==> src/rtl/regfile_pkg.sv <==
// Shared constants and types for the multi-port register file.
package regfile_pkg;

  localparam int unsigned REG_DATA_WIDTH = 32;
  localparam int unsigned REG_NUM        = 32;
  localparam int unsigned REG_ADDR_WIDTH = $clog2(REG_NUM);

  typedef logic [REG_ADDR_WIDTH-1:0] reg_addr_t;
  typedef logic [REG_DATA_WIDTH-1:0] reg_data_t;

  typedef enum logic {
    RF_INIT = 1'b0,
    RF_RUN  = 1'b1
  } rf_state_t;

endpackage

==> src/rtl/multi_port_register_file_if.sv <==
// Read/write/issue bundle between issue/writeback stages and the register file.
interface multi_port_register_file_if
  import regfile_pkg::*;
#(
  parameter int unsigned DATA_WIDTH = REG_DATA_WIDTH,
  parameter int unsigned NUM_REGS   = REG_NUM,
  parameter int unsigned NUM_READ   = 2,
  parameter int unsigned NUM_WRITE  = 1
) ();
  localparam int unsigned AW = $clog2(NUM_REGS);

  logic                                  ready;
  logic [NUM_READ-1:0][AW-1:0]           raddr;
  logic [NUM_READ-1:0][DATA_WIDTH-1:0]   rdata;
  logic [NUM_READ-1:0]                   rbusy;
  logic [NUM_WRITE-1:0]                  wen;
  logic [NUM_WRITE-1:0][AW-1:0]          waddr;
  logic [NUM_WRITE-1:0][DATA_WIDTH-1:0]  wdata;
  logic                                  issue_valid;
  logic [AW-1:0]                         issue_addr;

  modport master (
    input  ready, rdata, rbusy,
    output raddr, wen, waddr, wdata, issue_valid, issue_addr
  );

  modport slave (
    output ready, rdata, rbusy,
    input  raddr, wen, waddr, wdata, issue_valid, issue_addr
  );

endinterface

==> src/rtl/regfile_scoreboard.sv <==
// Per-register pending-write busy bits. Writes clear, issues set; set wins on
// a same-cycle collision because the newly issued producer is still outstanding.
module regfile_scoreboard #(
  parameter int unsigned NUM_REGS  = 32,
  parameter int unsigned NUM_WRITE = 1,
  parameter int unsigned AW        = $clog2(NUM_REGS)
) (
  input  logic                         clk,
  input  logic                         rst,
  input  logic                         run,
  input  logic [NUM_WRITE-1:0]         wen,
  input  logic [NUM_WRITE-1:0][AW-1:0] waddr,
  input  logic                         issue_valid,
  input  logic [AW-1:0]                issue_addr,
  output logic [NUM_REGS-1:0]          busy
);

  logic [NUM_REGS-1:0] busy_q, busy_d;

  // Next busy vector: clears from writeback first, then the issue set overrides.
  always_comb begin
    busy_d = busy_q;
    if (run) begin
      for (int i = 0; i < NUM_WRITE; i++) begin
        if (wen[i] && (waddr[i] != '0)) busy_d[waddr[i]] = 1'b0;
      end
      if (issue_valid && (issue_addr != '0)) busy_d[issue_addr] = 1'b1;
    end
    busy_d[0] = 1'b0;
  end

  // Busy state register.
  always_ff @(posedge clk) begin
    if (rst) busy_q <= '0;
    else     busy_q <= busy_d;
  end

  assign busy = busy_q;

endmodule

==> src/rtl/multi_port_register_file.sv <==
// Multi-port register file with scoreboard and a sequential reset sweep, so the
// storage array itself needs no reset and can map to distributed RAM.
// Optional macro: REGFILE_BYPASS_EN forwards same-cycle write data to reads.
module multi_port_register_file
  import regfile_pkg::*;
#(
  parameter int unsigned DATA_WIDTH = REG_DATA_WIDTH,
  parameter int unsigned NUM_REGS   = REG_NUM,
  parameter int unsigned NUM_READ   = 2,
  parameter int unsigned NUM_WRITE  = 1
) (
  input logic                      clk,
  input logic                      rst,
  multi_port_register_file_if.slave bus
);
  localparam int unsigned AW = $clog2(NUM_REGS);

  rf_state_t           state_q, state_d;
  logic [AW-1:0]       cnt_q, cnt_d;
  logic                run;
  logic [NUM_REGS-1:0] busy;
  logic [DATA_WIDTH-1:0] mem [NUM_REGS];

  assign run       = (state_q == RF_RUN);
  assign bus.ready = run;

  // Sweep FSM: step through every entry once, then run.
  always_comb begin
    state_d = state_q;
    cnt_d   = cnt_q;
    if (state_q == RF_INIT) begin
      cnt_d = cnt_q + AW'(1);
      if (cnt_q == AW'(NUM_REGS - 1)) state_d = RF_RUN;
    end
  end

  // FSM state registers.
  always_ff @(posedge clk) begin
    if (rst) begin
      state_q <= RF_INIT;
      cnt_q   <= '0;
    end else begin
      state_q <= state_d;
      cnt_q   <= cnt_d;
    end
  end

  // Storage: sweep clears while initialising; later ports override earlier ones.
  always_ff @(posedge clk) begin
    if (!rst) begin
      if (!run) begin
        mem[cnt_q] <= '0;
      end else begin
        for (int i = 0; i < NUM_WRITE; i++) begin
          if (bus.wen[i] && (bus.waddr[i] != '0)) mem[bus.waddr[i]] <= bus.wdata[i];
        end
      end
    end
  end

  regfile_scoreboard #(
    .NUM_REGS  (NUM_REGS),
    .NUM_WRITE (NUM_WRITE),
    .AW        (AW)
  ) u_scoreboard (
    .clk         (clk),
    .rst         (rst),
    .run         (run),
    .wen         (bus.wen),
    .waddr       (bus.waddr),
    .issue_valid (bus.issue_valid),
    .issue_addr  (bus.issue_addr),
    .busy        (busy)
  );

  // Read muxes; register 0 and the whole INIT phase read as zero / not busy.
  always_comb begin
    for (int k = 0; k < NUM_READ; k++) begin
      bus.rdata[k] = '0;
      bus.rbusy[k] = 1'b0;
      if (run && (bus.raddr[k] != '0)) begin
        bus.rdata[k] = mem[bus.raddr[k]];
        bus.rbusy[k] = busy[bus.raddr[k]];
`ifdef REGFILE_BYPASS_EN
        for (int i = 0; i < NUM_WRITE; i++) begin
          if (bus.wen[i] && (bus.waddr[i] == bus.raddr[k])) begin
            bus.rdata[k] = bus.wdata[i];
            // A same-cycle re-issue keeps the stored bit; its new set lands next cycle.
            if (!(bus.issue_valid && (bus.issue_addr == bus.raddr[k]))) bus.rbusy[k] = 1'b0;
          end
        end
`endif
      end
    end
  end

endmodule

==> src/flat_wrapper.sv <==
// flat-port wrapper written by rule: the top's interface ports become plain ports
module multi_port_register_file_flat import regfile_pkg::*;
#(
  parameter int unsigned DATA_WIDTH = REG_DATA_WIDTH,
  parameter int unsigned NUM_REGS   = REG_NUM,
  parameter int unsigned NUM_READ   = 2,
  parameter int unsigned NUM_WRITE  = 1
)
  (clk, rst, bus_ready, bus_rdata, bus_rbusy, bus_raddr, bus_wen, bus_waddr, bus_wdata, bus_issue_valid, bus_issue_addr);
  multi_port_register_file_if #(.DATA_WIDTH(DATA_WIDTH), .NUM_REGS(NUM_REGS), .NUM_READ(NUM_READ), .NUM_WRITE(NUM_WRITE)) bus_i ();
  input logic clk;
  input logic rst;
  output wire logic [$bits(bus_i.ready)-1:0] bus_ready;
  output wire logic [$bits(bus_i.rdata)-1:0] bus_rdata;
  output wire logic [$bits(bus_i.rbusy)-1:0] bus_rbusy;
  input wire logic [$bits(bus_i.raddr)-1:0] bus_raddr;
  input wire logic [$bits(bus_i.wen)-1:0] bus_wen;
  input wire logic [$bits(bus_i.waddr)-1:0] bus_waddr;
  input wire logic [$bits(bus_i.wdata)-1:0] bus_wdata;
  input wire logic [$bits(bus_i.issue_valid)-1:0] bus_issue_valid;
  input wire logic [$bits(bus_i.issue_addr)-1:0] bus_issue_addr;
  assign bus_ready = bus_i.ready;
  assign bus_rdata = bus_i.rdata;
  assign bus_rbusy = bus_i.rbusy;
  assign bus_i.raddr = bus_raddr;
  assign bus_i.wen = bus_wen;
  assign bus_i.waddr = bus_waddr;
  assign bus_i.wdata = bus_wdata;
  assign bus_i.issue_valid = bus_issue_valid;
  assign bus_i.issue_addr = bus_issue_addr;
  multi_port_register_file #(.DATA_WIDTH(DATA_WIDTH), .NUM_REGS(NUM_REGS), .NUM_READ(NUM_READ), .NUM_WRITE(NUM_WRITE)) u_core (.clk(clk), .rst(rst), .bus(bus_i));
endmodule
==> config.mk <==
export PLATFORM = ihp-sg13g2
export DESIGN_NAME = multi_port_register_file_flat
export DESIGN_NICKNAME = d
export VERILOG_FILES = /design/src/rtl/regfile_pkg.sv /design/src/rtl/multi_port_register_file_if.sv /design/src/rtl/regfile_scoreboard.sv /design/src/rtl/multi_port_register_file.sv /design/src/flat_wrapper.sv
export SDC_FILE = /design/constraint.sdc
export NUM_CORES = 1
export LEC_CHECK = 0
export ABC_AREA = 1
export BUFFER_PORTS_ARGS = -buffer_cell sg13g2_buf_2
export CAP_MARGIN = 5
export CORE_UTILIZATION = 60
export CTS_CLUSTER_DIAMETER = 30
export DETAILED_ROUTE_END_ITERATION = 10
export PLACE_DENSITY_LB_ADDON = 0.05
export REMOVE_ABC_BUFFERS = 1
export SLEW_MARGIN = 20
export SYNTH_ARGS = -nofsm -noshare
export SYNTH_HDL_FRONTEND = slang
export SYNTH_SLANG_ARGS = --single-unit
==> constraint.sdc <==
create_clock -name clk -period 2.35 [get_ports clk]
set_clock_uncertainty 0.15 [all_clocks]
set_input_delay 0.3525 -clock clk [delete_from_list [all_inputs] [get_ports clk]]
set_output_delay 0.3525 -clock clk [all_outputs]
set_load 0.1 [all_outputs]
==> summary.md, run 1 <==
| Metric | Value |
|---|---|
| Final min period | `around 2.3 ns` |
| Post-DP HPWL | `298 mm` |
| Max Fanout on Critical Path | `8` |
| I/O pin count | `between 100 and 150` |
| Cell area after synthesis | `around 0.12 mm^2` |
| Worst endpoint required time | `~1.9 ns` |
| Setup crit start kind | `input pin` |
| Number of max-fanout violations in the final report | `1` |
| Global-route wire length before repair | `just under 600 mm` |
| Routed vias/inst | `roughly 6.6` |
| Commonest cells after routing, fill and taps aside | `sg13g2_nand2_1, sg13g2_nand3_1, sg13g2_tiehi` |
| Ranking of synthesized cells by area | `sg13g2_dfrbpq_1, sg13g2_nand2_1, sg13g2_nand3_1, sg13g2_a21oi_1, sg13g2_buf_8` |
| Core Region | `~0.20 mm^2` |
| Pre-CTS WS | `-0.278 ns` |
| Worst-margin pin slew | `~0.67 ns` |
| Sequential element share of the synthesized area | `a little over two fifths` |
| Reg-to-reg critical path endpoint | `u_core.mem[22][6]$_DFFE_PP_` |
| Number of antenna cells inserted | `0` |
| Total power consumption of the routed design | `between 0.06 and 0.07 W` |
| Clock tree from TritonCTS | `done` |
| Slowest cell on the critical path | `sg13g2_nand3b_1` |
| Fraction of layout instances using a drive strength above 1 | `between 10% and 20%` |
| Number of failing setup endpoints in the final timing report | `0` |
| Data arrival time at the worst-slack endpoint | `~1.8 ns` |
| Max-capacitance violation count | `0` |
| Initial antenna violation count | `2` |
| Violations in the final reports | `fanout limit` |
| Vertical extent of the die | `489 um` |
| CP cell instances | `buf_4, buf_8, buf_2, buf_4, nand2_1, nand2_1, o21ai_1, nand3b_1, nand3_1, nand2_1, nor2_2, buf_8, buf_16` |
| Vias in the first global route | `70,400` |
| Fraction of the cycle the final worst path needs | `a little over nine tenths` |
| Slowest stage delay, CP | `0.16 ns` |
| Total via count in the routed design | `between 70,000 and 80,000` |
| Global-route usage over all layers | `between 20% and 30%` |
| Routed Antenna Nets | `0` |
| Area share of the largest cell type after synthesis | `42.0%` |
| Most frequent standard cell in the layout excluding fill and tap cells | `sg13g2_nand2_1` |
| Number of warning messages in the yosys log | `1` |
| Setup slack of the worst register-to-register path | `0.21 ns` |
| Number of nets in the finished design | `between 10,000 and 15,000` |
| DRC viols | `0` |
| Normalized max-slew margin | `around three quarters` |
| Number of placement rows | `119` |
| Global placement routability congestion | `0.565` |
| Mean instance size in the synthesized netlist | `approximately 14 um^2` |
| Number of cells on the worst reg-to-reg path | `14` |
| H-Tree Depth | `6` |
| Setup repair after global routing missed its margin | `true` |
| Sum of negative setup slack | `0 ns` |
| Biggest area consumer among synthesized cells | `sg13g2_dfrbpq_1` |
| Worst Path Buf+Inv | `6` |
| Levels on crit path | `13` |
| Setup crit start | `bus_raddr[2]` |
| Final Hold Viols | `0` |
| Die footprint | `0.240 mm^2` |
| Gate count after technology mapping | `around 9,100` |
| First-pass iteration count of the detailed router | `5` |
| Class of the tightest hold or removal check | `in -> reg` |
| Leakage power | `roughly 3900 nW` |
| Clock transition at the register clock pins on the worst setup and hold paths after CTS | `roughly 0.020 ns` |
| Synth-to-Final Area Change | `34.7%` |
| Number of DRC markers in iteration 0 | `8,254` |
| Taps Inserted | `0` |
| Worst-case setup margin in the final layout | `about 0.071 ns` |
| Power Dens Cells | `between 300 and 400 mW/mm^2` |
| Horiz. Die Dim | `between 400 and 500 um` |
| Pin count of the biggest net entering global routing | `17` |
| Cell family with the largest share of critical-path delay | `buffers and inverters` |
| GR Overflow Total | `0` |
| Clock buffers created by TritonCTS | `between 400 and 500` |
| Top cell by count, worst path | `sg13g2_nand2_1` |
| Register bit count reported by yosys | `1,061` |
| Number of max-slew violations in the final report | `0` |
| Class of the most critical setup path | `in -> out` |
| Detailed Route WL | `a little over 400 mm` |
| Reg-to-Reg Start | `u_core.bus.ready$_SDFF_PP0_` |
| Peak Freq | `439 MHz` |
| Placed inst area | `around 0.14 mm^2` |
| Initial cell density of the core | `60.7%` |
| Unique masters post-synth | `32` |
| Cell at the root of the clock tree | `sg13g2_buf_16` |
| Buffer levels on the longest clock path | `4` |
| Routed length per placed instance | `34.8 um` |
| Capture point of the worst path | `bus_rdata[5]` |
| Count of clock tree sinks | `about 1,100` |
| Post-route cell area | `around 0.17 mm^2` |
| Critical Path Sink Type | `primary output` |
| Result of the run | `finished, violations left` |
| Count of port buffers added during placement | `approximately 120` |
| Clock latency of the later-clocked register in the worst-skew pair | `~0.44 ns` |
| Final cell utilization of the core | `approximately four fifths` |
| Peak VDD IR | `33,200 uV` |
## metal layers
metal | track usage [%] | up-vias | routed length [um]
Metal5 | 0.311 | - | 4000
Metal4 | 4.07 | 345 | 57500
Metal3 | 33.8 | 6894 | 176000
Metal2 | 49.0 | 35300 | 171000
Metal1 | - | 34900 | -
## worst reg2reg max path: cells and delay by family (launching register included)
kind,cells,stage delay (ns)
buf+inv,7,0.99
simple gates,7,0.68
flops,1,0.23
## per-stage QoR
step                      std cells  hold slack, ns
after floorplan                9192           0.115
after detailed placement      11100           0.127
after global placement        11100           0.125
after CTS                     11700          0.0167
after global routing          11700          0.0391
final                         11700           0.114
## cell families after synthesis
kind of cell / after synthesis / share of synthesized area, %
flip-flops: 1061 / 42.0
buffers and inverters: 1457 / 13.2
other: 1 / 0.00586
multiplexers: 12 / 0.176
AND/OR/NAND/NOR: 4820 / 31.7
AO/OA/AOI/OAI: 1732 / 13.0
## worst min path at each step
stage	start	endpoint	slack [ns]	cells after the start
6_report	bus_issue_addr[0]	u_core.u_scoreboard.busy[4]$_SDFFE_PP0P_	0.11	4
5_1_grt	bus_wdata[28]	u_core.mem[30][28]$_DFFE_PP_	0.04	5
4_1_cts	bus_wdata[17]	u_core.mem[4][17]$_DFFE_PP_	0.02	5
3_5_place_dp	u_core.mem[28][30]$_DFFE_PP_	u_core.mem[28][30]$_DFFE_PP_	0.13	2
3_3_place_gp	u_core.mem[14][24]$_DFFE_PP_	u_core.mem[14][24]$_DFFE_PP_	0.12	2
2_1_floorplan	u_core.mem[0][0]$_DFFE_PP_	u_core.mem[0][0]$_DFFE_PP_	0.12	2
## power by group
group	switching, W	internal (W)
Sequential	0.0000151	0.0245
Clock	0.00984	0.0284
Combinational	0.00223	0.00119
Total	0.0121	0.0541
## what timing repair did
item | in CTS | in global routing
pin swaps | 6 | 17
hold buffers | 3 | 0
hold endpoints to repair | 18 | 0
setup endpoints to repair | 66 | 212
setup buffers | 1 | 9
gates resized for setup | 67 | 106
## final cells by class
type                       instances  area (um^2)
tie                             1061         7700
clock inverter                   190         1300
fill                            7858        37300
inverter                         506         2810
sequential                      1061        52000
clock buffer                     481        20700
timing repair buffer            1877        26600
multi-input combinational       6564        55800
## synthesized netlist by cell type (all sizes together)
cell type and instances:
nand2 2648, nand3 1582, dfrbpq 1061, buf 951, a21oi 817, o21ai 751, inv 506, nor2 207
nand2b 188, a22oi 131, nor2b 80, nor3 61, nand4 21, a221oi 20, nand3b 20, a21o 13
mux2 12, and2 6, and3 4, nor4 2, or2 1, tiehi 1
## registers in the layout (all words and copies together), names as in the netlist
register and cells:
u_core.mem 1024, u_core.bus.ready 1, u_core.cnt_q 5, u_core.u_scoreboard.busy 31
(Power assumes the default switching activity.)
==> inputs of run 2 (changes only) <==
CELL_PAD_IN_SITES_DETAIL_PLACEMENT = 0   (was unset)
CELL_PAD_IN_SITES_GLOBAL_PLACEMENT = 1   (was unset)
CORE_UTILIZATION = 50   (was 60)
CTS_BUF_LIST = sg13g2_buf_16   (was unset)
TNS_END_PERCENT = 50   (was unset)
==> summary.md, run 2 (synthesis results as in run 1) <==
| Metric | Value |
|---|---|
| Global-route usage over all layers | `17.9% (was 21.4%)` |
| Total internal power | `0.0550 W (was 0.0541 W)` |
| Count of clock tree sinks | `1,061 (unchanged)` |
| Relative contribution of sequential cells to total power | `36.3% (was 37.1%)` |
| DRC viols | `0 (unchanged)` |
| Clock buffers created by TritonCTS | `442 (was 408)` |
| Worst endpoint required time | `2.53 ns (was 1.85 ns)` |
| Peak Freq | `424 MHz (was 439 MHz)` |
| Pin count of the biggest net entering global routing | `17 (unchanged)` |
| Count of port buffers added during placement | `122 (unchanged)` |
| CP cell instances | `dlygate4sd3_1, buf_2, nor2_1, nand3_1, buf_1, o21ai_1, buf_2, inv_4, nor2_2, buf_8, nand2_2, buf_4, nand2_1, nand2_1 (was buf_4, buf_8, buf_2, buf_4, nand2_1, nand2_1, o21ai_1, nand3b_1, nand3_1, nand2_1, nor2_2, buf_8, buf_16)` |
| Peak VDD IR | `44,400 uV (was 33,200 uV)` |
| Clock latency of the later-clocked register in the worst-skew pair | `0.45 ns (was 0.44 ns)` |
| Pre-CTS WS | `-0.356 ns (was -0.278 ns)` |
| First-pass iteration count of the detailed router | `5 (unchanged)` |
| Worst-margin pin slew | `0.648 ns (was 0.675 ns)` |
| Comb power frac | `5.0% (was 5.2%)` |
| Fraction of the cycle the final worst path needs | `100% (was 97.0%)` |
| Most frequent standard cell in the layout excluding fill and tap cells | `sg13g2_nand2_1 (unchanged)` |
| Synth-to-Final Area Change | `33.9% (was 34.7%)` |
| Wire length on Metal3 | `186 mm (was 176 mm)` |
| Reg-to-Reg Start | `u_core.bus.ready$_SDFF_PP0_ (unchanged)` |
| Clk pwr share | `58.7% (was 57.8%)` |
| I/O pin count | `123 (unchanged)` |
| Vertical extent of the die | `533 um (was 489 um)` |
| Data arrival time at the worst-slack endpoint | `2.54 ns (was 1.78 ns)` |
| Number of DRC markers in iteration 0 | `6,291 (was 8,254)` |
| Number of failing setup endpoints in the final timing report | `3 (was 0)` |
| Flip-flop count of the largest register after layout | `1,024 (unchanged)` |
| Global-route wire length before repair | `573 mm (was 582 mm)` |
| Max-capacitance violation count | `0 (unchanged)` |
| Post-Layout Cell Count | `11,800 (was 11,700)` |
| Global placement routability congestion | `0.529 (was 0.565)` |
| Final Hold Viols | `0 (unchanged)` |
| Cell family with the largest share of critical-path delay | `buffers and inverters (unchanged)` |
| Routed Antenna Nets | `0 (unchanged)` |
| Cell at the root of the clock tree | `sg13g2_buf_16 (unchanged)` |
| Clock transition at the register clock pins on the worst setup and hold paths after CTS | `0.02 ns (about the same)` |
| Number of placement rows | `131 (was 119)` |
| Routed vias/inst | `6.21 (was 6.59)` |
| Top reg by flops | `u_core.mem (unchanged)` |
| Class of the most critical setup path | `in -> reg (was in -> out)` |
| Number of max-slew violations in the final report | `0 (unchanged)` |
| Detailed Route WL | `404 mm (was 409 mm)` |
| Critical Path Sink Type | `register (was primary output)` |
| Dpl cells | `11,100 (about the same)` |
| Slowest cell on the critical path | `sg13g2_nand2_2 (was sg13g2_nand3b_1)` |
| Core Region | `0.246 mm^2 (was 0.204 mm^2)` |
| H-Tree Depth | `6 (unchanged)` |
| GR Overflow Total | `0 (unchanged)` |
| Horiz. Die Dim | `533 um (was 489 um)` |
| Beginning of the worst hold path | `bus_wdata[26] (was bus_issue_addr[0])` |
| Die footprint | `0.284 mm^2 (was 0.240 mm^2)` |
| Max Fanout on Critical Path | `8 (unchanged)` |
| Metal2 Routed Length | `183 mm (was 171 mm)` |
| Metal4 Routed Length | `33.4 mm (was 57.5 mm)` |
| Setup crit start | `rst (was bus_raddr[2])` |
| Class of the tightest hold or removal check | `in -> reg (unchanged)` |
| Fraction of layout instances using a drive strength above 1 | `16.3% (was 17.0%)` |
| Switching part of the total | `18.5% (was 18.3%)` |
| Final min period | `2.36 ns (was 2.28 ns)` |
| Setup repair after global routing missed its margin | `true (unchanged)` |
| Setup crit start kind | `input pin (unchanged)` |
| Clock tree from TritonCTS | `done (unchanged)` |
| Psw | `0.0125 W (was 0.0121 W)` |
| Power Dens Cells | `407 mW/mm^2 (was 397 mW/mm^2)` |
| Post-DP HPWL | `307 mm (was 298 mm)` |
| Slowest stage delay, CP | `0.41 ns (was 0.16 ns)` |
| Routed length per placed instance | `34.2 um (was 34.8 um)` |
| Worst Path Buf+Inv | `7 (was 6)` |
| Violations in the final reports | `fanout limit, setup timing (was fanout limit)` |
| Buffer levels on the longest clock path | `4 (unchanged)` |
| Vias in the first global route | `69,500 (was 70,400)` |
| Initial antenna violation count | `2 (unchanged)` |
| Number of max-fanout violations in the final report | `2 (was 1)` |
| Result of the run | `finished, violations left (unchanged)` |
| Leakage power | `6340 nW (was 3920 nW)` |
| Normalized max-slew margin | `74.2% (was 73.1%)` |
| Initial cell density of the core | `50.3% (was 60.7%)` |
| Worst-case setup margin in the final layout | `-0.00985 ns (was 0.0707 ns)` |
| Number of nets in the finished design | `11,600 (was 11,500)` |
| Total via count in the routed design | `73,400 (was 77,400)` |
| Commonest cells after routing, fill and taps aside | `sg13g2_nand2_1, sg13g2_nand3_1, sg13g2_dfrbpq_1, sg13g2_tiehi, sg13g2_buf_1 (was sg13g2_nand2_1, sg13g2_nand3_1, sg13g2_tiehi)` |
| Taps Inserted | `0 (unchanged)` |
## run 2: stage by stage
stage                     cell area, um^2  hold WS, ns  total power [W]  utilization [%]  setup TNS, ns
after floorplan                    118000        0.115           0.0261                -       -3281.35
after global placement             142000        0.126           0.0278             57.5         -14.69
after detailed placement           142000        0.129           0.0278             57.5         -15.69
after CTS                          165000     0.000919           0.0672             67.1        -0.0539
after global routing               166000       0.0166           0.0687             67.4         -0.367
final                              166000        0.110           0.0676             67.4        -0.0167
## run 2: worst paths after layout
| kind | end | slack (ns) | cells past startpoint |
|---|---|---|---|
| worst min-delay path | u_core.mem[28][26]$_DFFE_PP_ | 0.11 | 5 |
| worst max register to register | u_core.mem[6][1]$_DFFE_PP_ | 0.12 | 13 |
| worst max-delay path | u_core.mem[6][1]$_DFFE_PP_ | -0.01 | 14 |
| worst min register to register | u_core.mem[14][22]$_DFFE_PP_ | 0.13 | 2 |
## run 2: area by class of cell
type,count,area (um^2)
fillers,12400,80300
multi-input cells,6564,55900
flip-flops and latches,1061,52000
repair buffers,1898,24500
clock buffers,467,21200
tie cells,1061,7700
inverters,506,2790
clock inverters,252,1830
diodes,1,5.44
## run 2: power by group through the flow
stage	sequential [W]	clock (W)	combinational (W)
floorplan	0.0247	0	0.00141
global placement	0.0247	0	0.00311
detailed placement	0.0247	0	0.00313
CTS	0.0245	0.0395	0.00319
global route	0.0245	0.0406	0.00360
finish	0.0246	0.0396	0.00337
## run 2: routing by layer
metal   vias up  GRT usage (%)  share of wire, %
Metal3     3994           30.2                46
Metal4      118           1.45               8.3
Metal2    34300           40.9                45
Metal5        -         0.0562              0.36
Metal1    35000              -                 -
## run 2: timing repair
| action | in CTS | in global routing |
|---|---|---|
| cloned | 0 | 0 |
| hold buffers | 12 | 0 |
| setup buffers | 1 | 7 |
| hold endpoints to repair | 40 | 0 |
| endpoints found under the setup margin | 66 | 79 |
| pin swaps | 9 | 21 |
| gates resized for setup | 74 | 153 |
## run 2: worst min-delay path, delay by kind of cell
kind                   cells  cell delay (ns)
buffers and inverters      2             0.14
AND/OR/NAND/NOR            3             0.17
